**config.mk**
```make
export PLATFORM = asap7
export DESIGN_NAME = sterownik_silnika_wielokanalowy
export DESIGN_NICKNAME = d
export VERILOG_FILES = /design/src/rtl/sterownik_pkg.sv /design/src/rtl/kanal_rampy.sv /design/src/rtl/sterownik_silnika_wielokanalowy.sv
export SDC_FILE = /design/constraint.sdc
export NUM_CORES = 1
export LEC_CHECK = 0
export ABC_CLOCK_PERIOD_IN_PS = 840
export BUFFER_PORTS_ARGS = -buffer_cell BUFx2_ASAP7_75t_R
export CAP_MARGIN = 20
export CORE_ASPECT_RATIO = 1.75
export CORE_MARGIN = 1.2
export CORE_UTILIZATION = 55
export CORNER = TC
export DETAILED_ROUTE_END_ITERATION = 6
export PLACE_DENSITY = 0.82
export SLEW_MARGIN = 5
export SYNTH_ARGS = -nofsm -noshare
export SYNTH_HDL_FRONTEND = slang
export SYNTH_SLANG_ARGS = --single-unit
```
**constraint.sdc**
```tcl
# times in ps, capacitances in fF
create_clock -name clk -period 840 [get_ports clk]
set_clock_uncertainty 15 [all_clocks]
set_input_delay 168 -clock clk [delete_from_list [all_inputs] [get_ports clk]]
set_output_delay 168 -clock clk [all_outputs]
set_load 5 [all_outputs]
```
**src/rtl/sterownik_pkg.sv**
```systemverilog
// Shared definitions for the multi-channel motor controller: channel state
// encoding and the counter width helper.
package sterownik_pkg;

   typedef enum logic [1:0] {
      Stop      = 2'b00,
      Rozruch   = 2'b01,
      Praca     = 2'b10,
      Hamowanie = 2'b11
   } stan_e;

   // Wide enough to hold the largest terminal count of either timer.
   function automatic int unsigned szer_licznika(input int unsigned czas,
                                                 input int unsigned krok);
      int unsigned m;
      m = (czas > krok) ? czas : krok;
      return (m > 1) ? $clog2(m) : 1;
   endfunction

endpackage

```
**src/rtl/kanal_rampy.sv**
```systemverilog
// One motor channel: start/run/stop FSM, timed start-up, clamped setpoint
// register and a rate-limited ramp of the working RPM.
module kanal_rampy
   import sterownik_pkg::*;
#(
   parameter int unsigned SZER_RPM      = 7,
   parameter int unsigned RPM_MAX       = 100,
   parameter int unsigned RPM_ROZRUCHU  = 10,
   parameter int unsigned CZAS_ROZRUCHU = 12000000,
   parameter int unsigned KROK_RAMPY    = 120000
) (
   input  logic                clk,
   input  logic                rst,
   input  logic                start,
   input  logic                stop,
   input  logic                zapis_rpm,
   input  logic [SZER_RPM-1:0] zadane_rpm,
   output logic [SZER_RPM-1:0] rpm,
   output logic [1:0]          stan,
   output logic                rozruch,
   output logic                sygnal_zmiany_rpm,
   output logic                gotowy
);

   localparam int unsigned SzerLicz = szer_licznika(CZAS_ROZRUCHU, KROK_RAMPY);
   localparam logic [SZER_RPM-1:0] RpmMax      = SZER_RPM'(RPM_MAX);
   localparam logic [SZER_RPM-1:0] RpmRozruchu = SZER_RPM'(RPM_ROZRUCHU);
   localparam logic [SZER_RPM-1:0] RpmJeden    = SZER_RPM'(1);
   localparam logic [SzerLicz-1:0] KoniecRozruchu = SzerLicz'(CZAS_ROZRUCHU - 1);
   localparam logic [SzerLicz-1:0] KoniecKroku    = SzerLicz'(KROK_RAMPY - 1);

   stan_e               stan_q, stan_d;
   logic [SZER_RPM-1:0] rpm_q, rpm_d, rpm_poprz_q, zad_q, zad_d;
   logic [SzerLicz-1:0] licz_roz_q, licz_roz_d, licz_rampy_q, licz_rampy_d;
   logic                start_q, stop_q, rozruch_q, zmiana_q, gotowy_q;
   logic                uruchom, krok;

   // start/stop act one edge after they are sampled; stop always dominates.
   assign uruchom = start_q & ~stop_q;
   assign krok    = (licz_rampy_q == KoniecKroku);

   always_comb begin
      stan_d       = stan_q;
      rpm_d        = rpm_q;
      licz_roz_d   = licz_roz_q;
      licz_rampy_d = krok ? '0 : licz_rampy_q + 1'b1;
      zad_d        = zad_q;
      if (zapis_rpm) begin
         zad_d = (zadane_rpm > RpmMax) ? RpmMax : zadane_rpm;
      end
      unique case (stan_q)
         Stop: begin
            if (uruchom) begin
               stan_d     = Rozruch;
               rpm_d      = RpmRozruchu;
               licz_roz_d = '0;
            end
         end
         Rozruch: begin
            if (stop_q) begin
               stan_d       = Hamowanie;
               licz_rampy_d = '0;
            end else if (licz_roz_q == KoniecRozruchu) begin
               stan_d       = Praca;
               licz_rampy_d = '0;
            end else begin
               licz_roz_d = licz_roz_q + 1'b1;
            end
         end
         Praca: begin
            if (stop_q) begin
               stan_d       = Hamowanie;
               licz_rampy_d = '0;
            end else if (krok) begin
               if (rpm_q < zad_q) begin
                  rpm_d = rpm_q + 1'b1;
               end else if (rpm_q > zad_q) begin
                  rpm_d = rpm_q - 1'b1;
               end
            end
         end
         Hamowanie: begin
            if (uruchom) begin
               stan_d       = Praca;
               licz_rampy_d = '0;
            end else if (rpm_q == '0) begin
               stan_d = Stop;
            end else if (krok) begin
               rpm_d = rpm_q - 1'b1;
               if (rpm_q == RpmJeden) begin
                  stan_d = Stop;
               end
            end
         end
      endcase
   end

   always_ff @(posedge clk) begin
      if (rst) begin
         stan_q       <= Stop;
         rpm_q        <= '0;
         rpm_poprz_q  <= '0;
         zad_q        <= '0;
         licz_roz_q   <= '0;
         licz_rampy_q <= '0;
         start_q      <= 1'b0;
         stop_q       <= 1'b0;
         rozruch_q    <= 1'b0;
         zmiana_q     <= 1'b0;
         gotowy_q     <= 1'b0;
      end else begin
         stan_q       <= stan_d;
         rpm_q        <= rpm_d;
         rpm_poprz_q  <= rpm_q;
         zad_q        <= zad_d;
         licz_roz_q   <= licz_roz_d;
         licz_rampy_q <= licz_rampy_d;
         start_q      <= start;
         stop_q       <= stop;
         rozruch_q    <= (stan_d == Rozruch);
         // Compares the previous two rpm values, so the pulse trails the change by a cycle.
         zmiana_q     <= (rpm_q != rpm_poprz_q);
         gotowy_q     <= (stan_d == Praca) && (rpm_d == zad_d);
      end
   end

   assign rpm               = rpm_q;
   assign stan              = stan_q;
   assign rozruch           = rozruch_q;
   assign sygnal_zmiany_rpm = zmiana_q;
   assign gotowy            = gotowy_q;

endmodule

```
**src/rtl/sterownik_silnika_wielokanalowy.sv**
```systemverilog
// Multi-channel RPM controller: KANALY independent ramp channels sharing one
// clock, with per-channel fields packed into flat buses.
module sterownik_silnika_wielokanalowy #(
   parameter int unsigned KANALY        = 2,
   parameter int unsigned SZER_RPM      = 7,
   parameter int unsigned RPM_MAX       = 100,
   parameter int unsigned RPM_ROZRUCHU  = 10,
   parameter int unsigned CZAS_ROZRUCHU = 12000000,
   parameter int unsigned KROK_RAMPY    = 120000
) (
   input  logic                         clk,
   input  logic                         rst,
   input  logic [KANALY-1:0]            start,
   input  logic [KANALY-1:0]            stop,
   input  logic [KANALY-1:0]            zapis_rpm,
   input  logic [KANALY*SZER_RPM-1:0]   zadane_rpm,
   output logic [KANALY*SZER_RPM-1:0]   rpm,
   output logic [KANALY*2-1:0]          stan,
   output logic [KANALY-1:0]            rozruch,
   output logic [KANALY-1:0]            sygnal_zmiany_rpm,
   output logic [KANALY-1:0]            gotowy
);

   for (genvar k = 0; k < KANALY; k++) begin : g_kanal
      kanal_rampy #(
         .SZER_RPM      (SZER_RPM),
         .RPM_MAX       (RPM_MAX),
         .RPM_ROZRUCHU  (RPM_ROZRUCHU),
         .CZAS_ROZRUCHU (CZAS_ROZRUCHU),
         .KROK_RAMPY    (KROK_RAMPY)
      ) u_kanal (
         .clk               (clk),
         .rst               (rst),
         .start             (start[k]),
         .stop              (stop[k]),
         .zapis_rpm         (zapis_rpm[k]),
         .zadane_rpm        (zadane_rpm[k*SZER_RPM +: SZER_RPM]),
         .rpm               (rpm[k*SZER_RPM +: SZER_RPM]),
         .stan              (stan[k*2 +: 2]),
         .rozruch           (rozruch[k]),
         .sygnal_zmiany_rpm (sygnal_zmiany_rpm[k]),
         .gotowy            (gotowy[k])
      );
   end

endmodule

```
==> After elaboration in Yosys (flattened, before gate mapping) <==
Cells that the tools add are included.
{ "op_classes": {"eq_ne": 26, "mux": 60, "bitwise": 4, "reduce_logical": 10, "order_cmp": 6, "n_addsub": 8} }
{ "op_table": {"columns": ["op", "count"], "rows": [
  ["2-to-1 mux 24 bit", 16],
  ["case mux 24 bit (3 select lines)", 2],
  ["2-to-1 mux 7 bit", 20],
  ["adder 24 x 1 -> 24 bit, second input constant", 4],
  ["case mux 24 bit (2 select lines)", 2],
  ["equality test 24 x 17 -> 1 bit, second input constant", 2],
  ["equality test 24 bit, second input constant", 2],
  ["case mux 7 bit (3 select lines)", 2],
  ["2-to-1 mux 2 bit", 16],
  ["case mux 2 bit (4 select lines)", 2],
  ["adder 7 x 1 -> 7 bit, second input constant", 2],
  ["equality test 7 x 1 -> 1 bit, second input constant", 2],
  ["equality test 7 bit", 2],
  ["greater-than comparator 7 bit", 2],
  ["greater-than comparator 7 bit, second input constant", 2],
  ["zero test 7 bit", 2],
  ["< comparator 7 bit", 2],
  ["!= test 7 bit", 2],
  ["subtractor 7 x 1 -> 7 bit, second input constant", 2],
  ["equality test 2 bit, second input constant", 6],
  ["equality test 2 x 1 -> 1 bit, second input constant", 4],
  ["!= test 2 bit, second input constant", 4],
  ["AND reduction 4 bit", 2],
  ["zero test 2 bit", 2],
  ["5 further kinds", 10]
]} }
{ "totals": {"output_inout_bits": 24, "reg_bits": 152, "inputBits": 22, "word_cells": 136} }

==> Depth between registers and ports, before layout <==
Gate-level depths: netlist (run 1).
{ "depth": {"word_depth": 8, "mapped_depth": 12, "depth_no_buf": 10} }

==> By module <==
A second synthesis (run 1) with hierarchy kept.
{ "unflattened": {"hier_cells": 998, "area_unflattened_um2": 127.692} }
{ "modules_own_cells": {"columns": ["module", "area_per_inst_um2", "cells_each", "seq_area_each_um2", "n_inst"], "rows": [
  ["kanal_rampy (g_kanal[1].u_kanal)", 64.925, 509, 22.162, 1],
  ["kanal_rampy (g_kanal[0].u_kanal)", 62.767, 489, 22.162, 1]
]} }

==> Worst setup path after synthesis (run 1) <==
No wires, ideal clock.
{ "synth_path": {"path_kind": "reg-to-reg", "start": "register g_kanal[0].u_kanal.licz_rampy_q[0]", "end": "register g_kanal[0].u_kanal.licz_rampy_q[23]", "arrival_ps": 473.6, "path_stages_with_launch": 11, "period_less_slack_ps": 506.0, "path_buffers": 0, "slack_ps": 334.0, "required_time_ps": 807.6, "setup_time_ps": 17.4, "path_cell_list": "DFFHQNx1 OR5x1 OR5x1 OR4x1 OR3x1 OR2x2 OR3x1 OR4x1 OR2x2 XOR2x2 AND2x2"} }
{ "synth_between": {"elab_chain_cells": 5, "elab_cells_between_ends": 8, "classes_between": "1 x add/sub; 1 x eq/ne; 6 x mux"} }
{ "synth_lines": {"columns": ["element", "line_no", "rtl"], "rows": [
  ["start: declaration", "kanal_rampy.sv:34", "logic [SzerLicz-1:0] licz_roz_q, licz_roz_d, licz_rampy_q, licz_rampy_d;"],
  ["start signal: assignment", "kanal_rampy.sv:117", "licz_rampy_q <= licz_rampy_d;"],
  ["adder 24 x 1 -> 24 bit or equality test 24 x 17 -> 1 bit (tied branches)", "kanal_rampy.sv:46, kanal_rampy.sv:40", null],
  ["2-to-1 mux 24 bit *", "kanal_rampy.sv:46", "licz_rampy_d = krok ? '0 : licz_rampy_q + 1'b1;"],
  ["2-to-1 mux 24 bit", "kanal_rampy.sv:63", "end else if (licz_roz_q == KoniecRozruchu) begin"],
  ["2-to-1 mux 24 bit", "kanal_rampy.sv:60", "if (stop_q) begin"],
  ["case mux 24 bit (3 select lines) *", "kanal_rampy.sv:51", "unique case (stan_q)"]
]} }
Every way passes the cells marked *; elsewhere a longest branch is shown, timed or not.
A chain may end at the register's enable or synchronous reset.

==> Worst setup path in the final report (run 1) <==
Same ends and word-level chain as after synthesis.

==> results of run 1 <==
-- per-stage QoR --
step	std cells	area, sq um
floorplan	1032	130
global placement	1180	135
detailed placement	1180	135
CTS	1212	140
global route	1212	140
finish	1212	140
-- cell families after synthesis --
group / Yosys count / synth area share, %
and+or+nand+nor: 533 / 37.7
AOI/OAI and AO/OA: 163 / 15.8
DFF: 152 / 34.0
buffers and inverters: 124 / 5.19
xor gates and xnor gates: 58 / 7.13
adders and majority gates: 2 / 0.201
-- layer usage --
metal | GRT usage (%) | part of all wire, %
M7 | 0 | 0
M2 | 17.2 | 33
M4 | 2.10 | 6.0
M3 | 23.3 | 58
M5 | 3.07 | 2.6
M6 | 0 | 0
-- placed cells by master (no fill, tap or decap), drive strengths merged, types with 4 or more instances in the layout --
cell	synthesis	final
OR2	51	51
NOR3	7	7
OA31	4	4
AO211	5	5
OA21	27	27
DFFHQN	152	152
OAI21	26	26
AO32	5	5
AOI211	4	4
AND4	28	28
AO221	6	6
OR3	64	64
OA211	12	12
AND2	63	63
INV	78	85
OR4	29	29
OR5	13	13
AOI221	5	5
OA22	7	7
NAND3	6	6
NAND2	86	86
AND3	117	117
XNOR2	17	17
NOR2	56	56
AOI21	14	14
AOI22	4	4
XOR2	41	41
OAI22	5	5
BUF	46	71
AO21	29	29
AND5	13	13
-- cell type report --
class,count,share of cell area [%]
clock buffer,25,3.55
clock inverter,7,0.436
inverter,78,2.43
multi-input combinational,756,56.5
sequential,152,31.6
tap,148,3.08
timing repair buffer,46,2.40
-- critical path, cell delays in order, from the launching register on --
cell      delay, ps
DFFHQNx1         68
OR5x1            65
OR5x1            64
OR4x1            54
OR3x1            42
OR2x2            33
OR3x1            43
OR4x1            50
OR2x2            29
XOR2x2           33
AND2x2           19
-- final timing paths --
kind	start	endpoint	slack (ps)	cells past startpoint
max	g_kanal[0].u_kanal.licz_rampy_q[0]	g_kanal[0].u_kanal.licz_rampy_q[23]	309	10
min	g_kanal[0].u_kanal.licz_roz_q[9]	g_kanal[0].u_kanal.licz_roz_q[9]	37	1
max reg2reg	g_kanal[0].u_kanal.licz_rampy_q[0]	g_kanal[0].u_kanal.licz_rampy_q[23]	309	10
min reg2reg	g_kanal[0].u_kanal.licz_roz_q[9]	g_kanal[0].u_kanal.licz_roz_q[9]	37	1
-- power breakdown --
group	total (uW)	switching (uW)	internal [uW]
Sequential	229	7.72	221
Clock	211	84.9	126
Combinational	72.1	38.3	33.7
Total	512	131	381
-- flip-flops by register name, summed over array words and instances, names as in the netlist --
signal	count
g_kanal.u_kanal.stop_q	2
g_kanal.u_kanal.licz_rampy_q	48
g_kanal.u_kanal.start_q	2
g_kanal.u_kanal.licz_roz_q	48
g_kanal.u_kanal.gotowy	2
g_kanal.u_kanal.stan	4
g_kanal.u_kanal.zad_q	14
g_kanal.u_kanal.rpm	14
g_kanal.u_kanal.rpm_poprz_q	14
g_kanal.u_kanal.sygnal_zmiany_rpm	2
g_kanal.u_kanal.rozruch	2
==> flow_summary.yaml, run 1 <==
clock_network:
  tritoncts: "built"
  clk_pin_slew_worst_paths_ps: 16
  cts_buffer_depth: 2
  clockRootBuffer: "BUFx4"
  cts_buffers: 17
  postCtsSetupRepairBufs: 0
  cts_hold_buf: 0
  htree_levels: 4
  clock_latency_ps: 86
  postCtsResizedCells: 0
  clock-sinks: 152
grt:
  grt_pass1_wl_mm: 3.97
  track_usage_pct: 9.56
  grt-ovfl-total: 0
  grt_pass1_vias: 8616
  grt_max_degree: 43
power:
  total_power_uw: 512
  vdd_drop_max_v: 0.00139
  power.density_nw_per_um2: 3650
  p_leak_uw: 0.127
worst_hold_path:
  hold_class: "flip-flop to flip-flop"
logic_synthesis:
  synth.most_common_cell: "DFFHQNx1"
  synth.largest_area_cell: "DFFHQNx1"
  synth_cells: 1032
  yosys-top-cells-count: "152 x DFFHQNx1, 116 x AND3x1, 86 x NAND2x1, 78 x INVx1, 64 x OR3x1"
  synth_area_sq_um: 130
  synth_top_area_share_pct: 34.0
  yosysSeqAreaShare_pct: 34.0
  yosysUniqueCellTypes: 38
  synthesis.nets: 1054
  yosysWarnings: 1
  ys.flop_type: "DFFHQNx1"
  syn-mean-instance-area_sq_um: 0.126
  async_flop_share_pct: 0
  ys_ff_latch: 152
  synthTopCellsByArea: "DFFHQNx1 34%, AND3x1 7.8%, NAND2x1 5.8%"
routing:
  drt.antenna.violating_nets: 0
  drc: 0
  route.m3.wl_mm: 1.44
  initialDrtViolationCount: 129
  viasPerCell: 7.49
  wirelength_mm: 2.48
  vias: 9080
  wl_per_cell_um: 2.04
  drt_first_pass_iters: 4
  wl_m4_um: 148
  wirelength_m2_um: 826
placed_design:
  dp_slack_ps: 310
  hpwl_mm: 1.90
  portBuffers: 45
  place_congestion: 0.583
sta:
  setup_ws_ps: 309
  slew_violations: 0
  max_freq_ghz: 1.88
  rsz0062_at_grt: "false"
  maxSlewHeadroom_pct: 43.5
  hold_slack_ps: 37.4
  period_needed_ps: 531
  tns_ps: 0
  setup_viol: 0
  hold_violations: 0
  period_share_pct: 63.3
  tightestPinTransition_ps: 181
final_layout:
  layout-drive-gt1-share_pct: 29.6
  multiInputGateArea_sq_um: 79.3
  nets: 1073
  syn_to_final_growth_pct: 7.61
  ff_latch_area_sq_um: 44.3
  post-route-util_pct: 60.8
  antenna_cells: 0
  n_fill_cell: 1229
worst_setup_path:
  critPathMaxFanout: 6
  worst_setup_path_end_kind: "flip-flop"
  arrival_ps: 589
  cp-start-kind: "flip-flop"
  cp.required_ps: 898
  crit_type: "flip-flop to flip-flop"
die:
  rows: 74
  die-width_um: 14.0
  die_area_sq_um: 320
  pin_count: 46
  start_util_pct: 56.5
  die_h_um: 22.8
  core-area_sq_um: 231
run:
  maxCapViolCount: 0
status:
  status: "completed"
No activity file was read; power rests on OpenSTA's default activity.
==> inputs of run 2 (changes only) <==
--- a/config.mk
+++ b/config.mk
@@ -5,7 +5,8 @@
 export SDC_FILE = /design/constraint.sdc
 export NUM_CORES = 1
 export LEC_CHECK = 0
-export ABC_CLOCK_PERIOD_IN_PS = 840
+export ABC_AREA = 1
+export ABC_CLOCK_PERIOD_IN_PS = 450
 export BUFFER_PORTS_ARGS = -buffer_cell BUFx2_ASAP7_75t_R
 export CAP_MARGIN = 20
 export CORE_ASPECT_RATIO = 1.75
@@ -13,7 +14,7 @@
 export CORE_UTILIZATION = 55
 export CORNER = TC
 export DETAILED_ROUTE_END_ITERATION = 6
-export PLACE_DENSITY = 0.82
+export PLACE_DENSITY = 0.84
 export SLEW_MARGIN = 5
 export SYNTH_ARGS = -nofsm -noshare
 export SYNTH_HDL_FRONTEND = slang
==> constraint.sdc (replaced) <==
# times in ps, capacitances in fF
create_clock -name clk -period 450 [get_ports clk]
set_clock_uncertainty 15 [all_clocks]
set_input_delay 90 -clock clk [delete_from_list [all_inputs] [get_ports clk]]
set_output_delay 90 -clock clk [all_outputs]
set_load 5 [all_outputs]
==> run 2 against run 1 <==
Effect of this change:
- die area up 12%
- critical path type unchanged
- highest routed layer unchanged
- total power rose by 120%
- synthesized cell count grew 22%
- largest cell class unchanged
- clock power increased to 2.6 times the previous value
- core utilization grew 0.63 points
- area after synthesis up 14%
- critical path depth is 6 higher
- via count up 8.1%
- cell area is 17% higher
==> flow_summary.yaml, run 2 <==
sta:
  setup_viol: 0
  setup_ws_ps: 40.4
  period_needed_ps: 410
  rsz0062_at_grt: "false"
  period_share_pct: 91.0
  maxSlewHeadroom_pct: 63.9
  max_freq_ghz: 2.44
  tns_ps: 0
  tightestPinTransition_ps: 115
  hold_violations: 0
  slew_violations: 0
routing:
  drt_first_pass_iters: 4
  vias: 9818
  wirelength_mm: 2.74
  drc: 0
  drt.antenna.violating_nets: 0
  viasPerCell: 6.62
  initialDrtViolationCount: 112
  wl_per_cell_um: 1.85
worst_hold_path:
  hold_start: "stop[0]"
  whs_endpoint: "g_kanal[0].u_kanal.stop_q"
  hold_class: "input pin to flip-flop"
  min_path_cells: 2
logic_synthesis:
  ys_ff_latch: 152
  synthAdderAreaFrac_pct: 0
  synth_area_sq_um: 149
  synth_comb_area_leader: "simple AND/OR/NAND/NOR gates"
  synth_compound_area_share_pct: 17.8
  yosys-top-cells-count: "184 x NOR2x1, 165 x INVx1, 152 x DFFHQNx1, 152 x NAND2x1, 70 x AOI21x1"
  synth.largest_area_cell: "DFFHQNx1"
  synthesis.nets: 1280
  yosysSeqAreaShare_pct: 29.8
  yosysUniqueCellTypes: 39
  yosys.area_share.simple_pct: 38.4
  synth.most_common_cell: "NOR2x1"
  async_flop_share_pct: 0
  yosys.area_share.xor_xnor_pct: 5.63
  synthTopCellsByArea: "DFFHQNx1 30%, NOR2x1 11%, NAND2x1 8.9%"
  ys.flop_type: "DFFHQNx1"
  synth_top_area_share_pct: 29.8
  synth_cells: 1258
  syn-mean-instance-area_sq_um: 0.118
  yosysWarnings: 1
worst_setup_path:
  r2r_cells: 16
  critPathMaxFanout: 6
  startpoint: "g_kanal[1].u_kanal.rpm[0]"
  rrSetupSlack_ps: 40
  crit_type: "flip-flop to flip-flop"
  r2r_start: "g_kanal[1].u_kanal.rpm[0]"
  r2r-end: "g_kanal[1].u_kanal.gotowy"
  worst_setup_path_end_kind: "flip-flop"
  cp-start-kind: "flip-flop"
  arrival_ps: 458
  cp.required_ps: 498
clock_network:
  clock-sinks: 152
  clock_latency_ps: 80
  htree_levels: 4
  clockRootBuffer: "BUFx8"
  postCtsSetupRepairBufs: 0
  cts_hold_buf: 0
  tritoncts: "built"
  clk_pin_slew_worst_paths_ps: 13
  cts_buffers: 17
  cts_buffer_depth: 2
  postCtsResizedCells: 0
die:
  die_h_um: 24.2
  start_util_pct: 55.7
  pin_count: 46
  core-area_sq_um: 267
  rows: 80
  die_area_sq_um: 358
  die-width_um: 14.8
final_layout:
  final_cell_mix: "184 x NOR2x1, 165 x INVx1, 152 x NAND2x1, 152 x DFFHQNx1, 70 x AOI21x1"
  biggestRegsByFlops: "g_kanal.u_kanal.licz_rampy_q x48, g_kanal.u_kanal.licz_roz_q x48"
  syn_to_final_growth_pct: 10.2
  mostFrequentLayoutCell: "NOR2x1"
  antenna_cells: 0
  n_fill_cell: 1327
  layout-drive-gt1-share_pct: 23.5
  nets: 1333
placed_design:
  dp_slack_ps: 40.1
  place_congestion: 0.582
  portBuffers: 45
  hpwl_mm: 2.22
power:
  sequentialPowerShare_pct: 37.6
  vdd_drop_max_v: 0.00293
  power.density_nw_per_um2: 6880
  swShare_pct: 25.3
  pwr-share-clk_pct: 48.8
  p_comb_share_pct: 13.6
  cell_internal_pwr_uw: 842
  switchingPower_uw: 286
  p_leak_uw: 0.149
grt:
  grt_pass1_wl_mm: 4.49
  grt_max_degree: 27
  grt-ovfl-total: 0
  track_usage_pct: 9.52
  grt_pass1_vias: 9800
status:
  status: "completed"
run:
  maxCapViolCount: 0
-- run 2: cell types whose count changed in the layout (fill, tap and decap cells not counted), sizes merged, moves of 18 or more --
cell   change
OR4       -26
NOR2     +136
OR3       -41
INV      +106
AOI21     +56
NAND2     +71
AND3      -52
NOR3      +18
OAI21     +33
NAND3     +27
BUF       +33
OR2       -42
-- run 2: worst max path at each step --
stage	slack (ps)	end	depth (start not counted)
2_1_floorplan	65	g_kanal[1].u_kanal.licz_rampy_q[18]	13
3_3_place_gp	47	g_kanal[1].u_kanal.licz_rampy_q[20]	11
3_5_place_dp	40	g_kanal[1].u_kanal.licz_rampy_q[20]	11
4_1_cts	39	g_kanal[1].u_kanal.licz_rampy_q[1]	11
5_1_grt	23	g_kanal[1].u_kanal.licz_rampy_q[1]	11
6_report	40	g_kanal[1].u_kanal.gotowy	16
-- run 2: routing by layer --
metal	wire length [um]	track usage [%]	vias to the layer above
M1	-	-	4121
M2	841	15.9	5298
M3	1660	24.1	339
M4	134	1.83	60
M5	110	3.59	0
M6	0	0	0
M7	0	0	-
-- run 2: cells by family after synthesis --
| group | Yosys count |
|---|---|
| AOI/OAI and AO/OA | 234 |
| xor gates and xnor gates | 52 |
| DFF | 152 |
| and+or+nand+nor | 590 |
| buffers and inverters | 230 |
-- run 2: area by class of cell --
cell class,instances,area [sq um],area share (%)
multi-input cells,876,92.0,56.1
inverters,186,8.68,5.29
clock buffers,26,7.73,4.71
repair buffers,78,6.17,3.76
clock inverters,5,0.437,0.267
flip-flops and latches,152,44.3,27.0
well taps,160,4.67,2.84
-- run 2: critical path, stage by stage (launching register included) --
cell      delay [ps]
DFFHQNx1          69
BUFx3             36
INVx4             16
NAND2x1           13
NAND3x1           19
NOR2x1            15
NAND3x1           21
BUFx3             32
AND2x2            28
AOI21x1           12
NOR2x1            14
NOR3x1            29
NAND2x1           21
NAND2x1           12
NOR2x1            12
NAND2x1           14
NOR2x2            10
-- run 2: power by group through the flow --
stage	registers, uW	logic, uW	clock network, uW
6_report	424	153	550
5_1_grt	424	160	567
4_1_cts	424	153	554
3_5_place_dp	435	153	0
3_3_place_gp	435	152	0
2_1_floorplan	432	136	0
-- run 2: through the flow --
| stage | instance area, sq um | hold slack (ps) | util, % | power [uW] | instances |
|---|---|---|---|---|---|
| 5_1_grt | 164 | 14.4 | 61.4 | 1150 | 1483 |
| 6_report | 164 | 17.0 | 61.4 | 1130 | 1483 |
| 4_1_cts | 164 | 12.7 | 61.4 | 1130 | 1483 |
| 3_5_place_dp | 156 | 39.6 | 58.3 | 588 | 1452 |
| 2_1_floorplan | 149 | 37.3 | - | 568 | 1258 |
| 3_3_place_gp | 156 | 38.5 | 58.3 | 587 | 1452 |
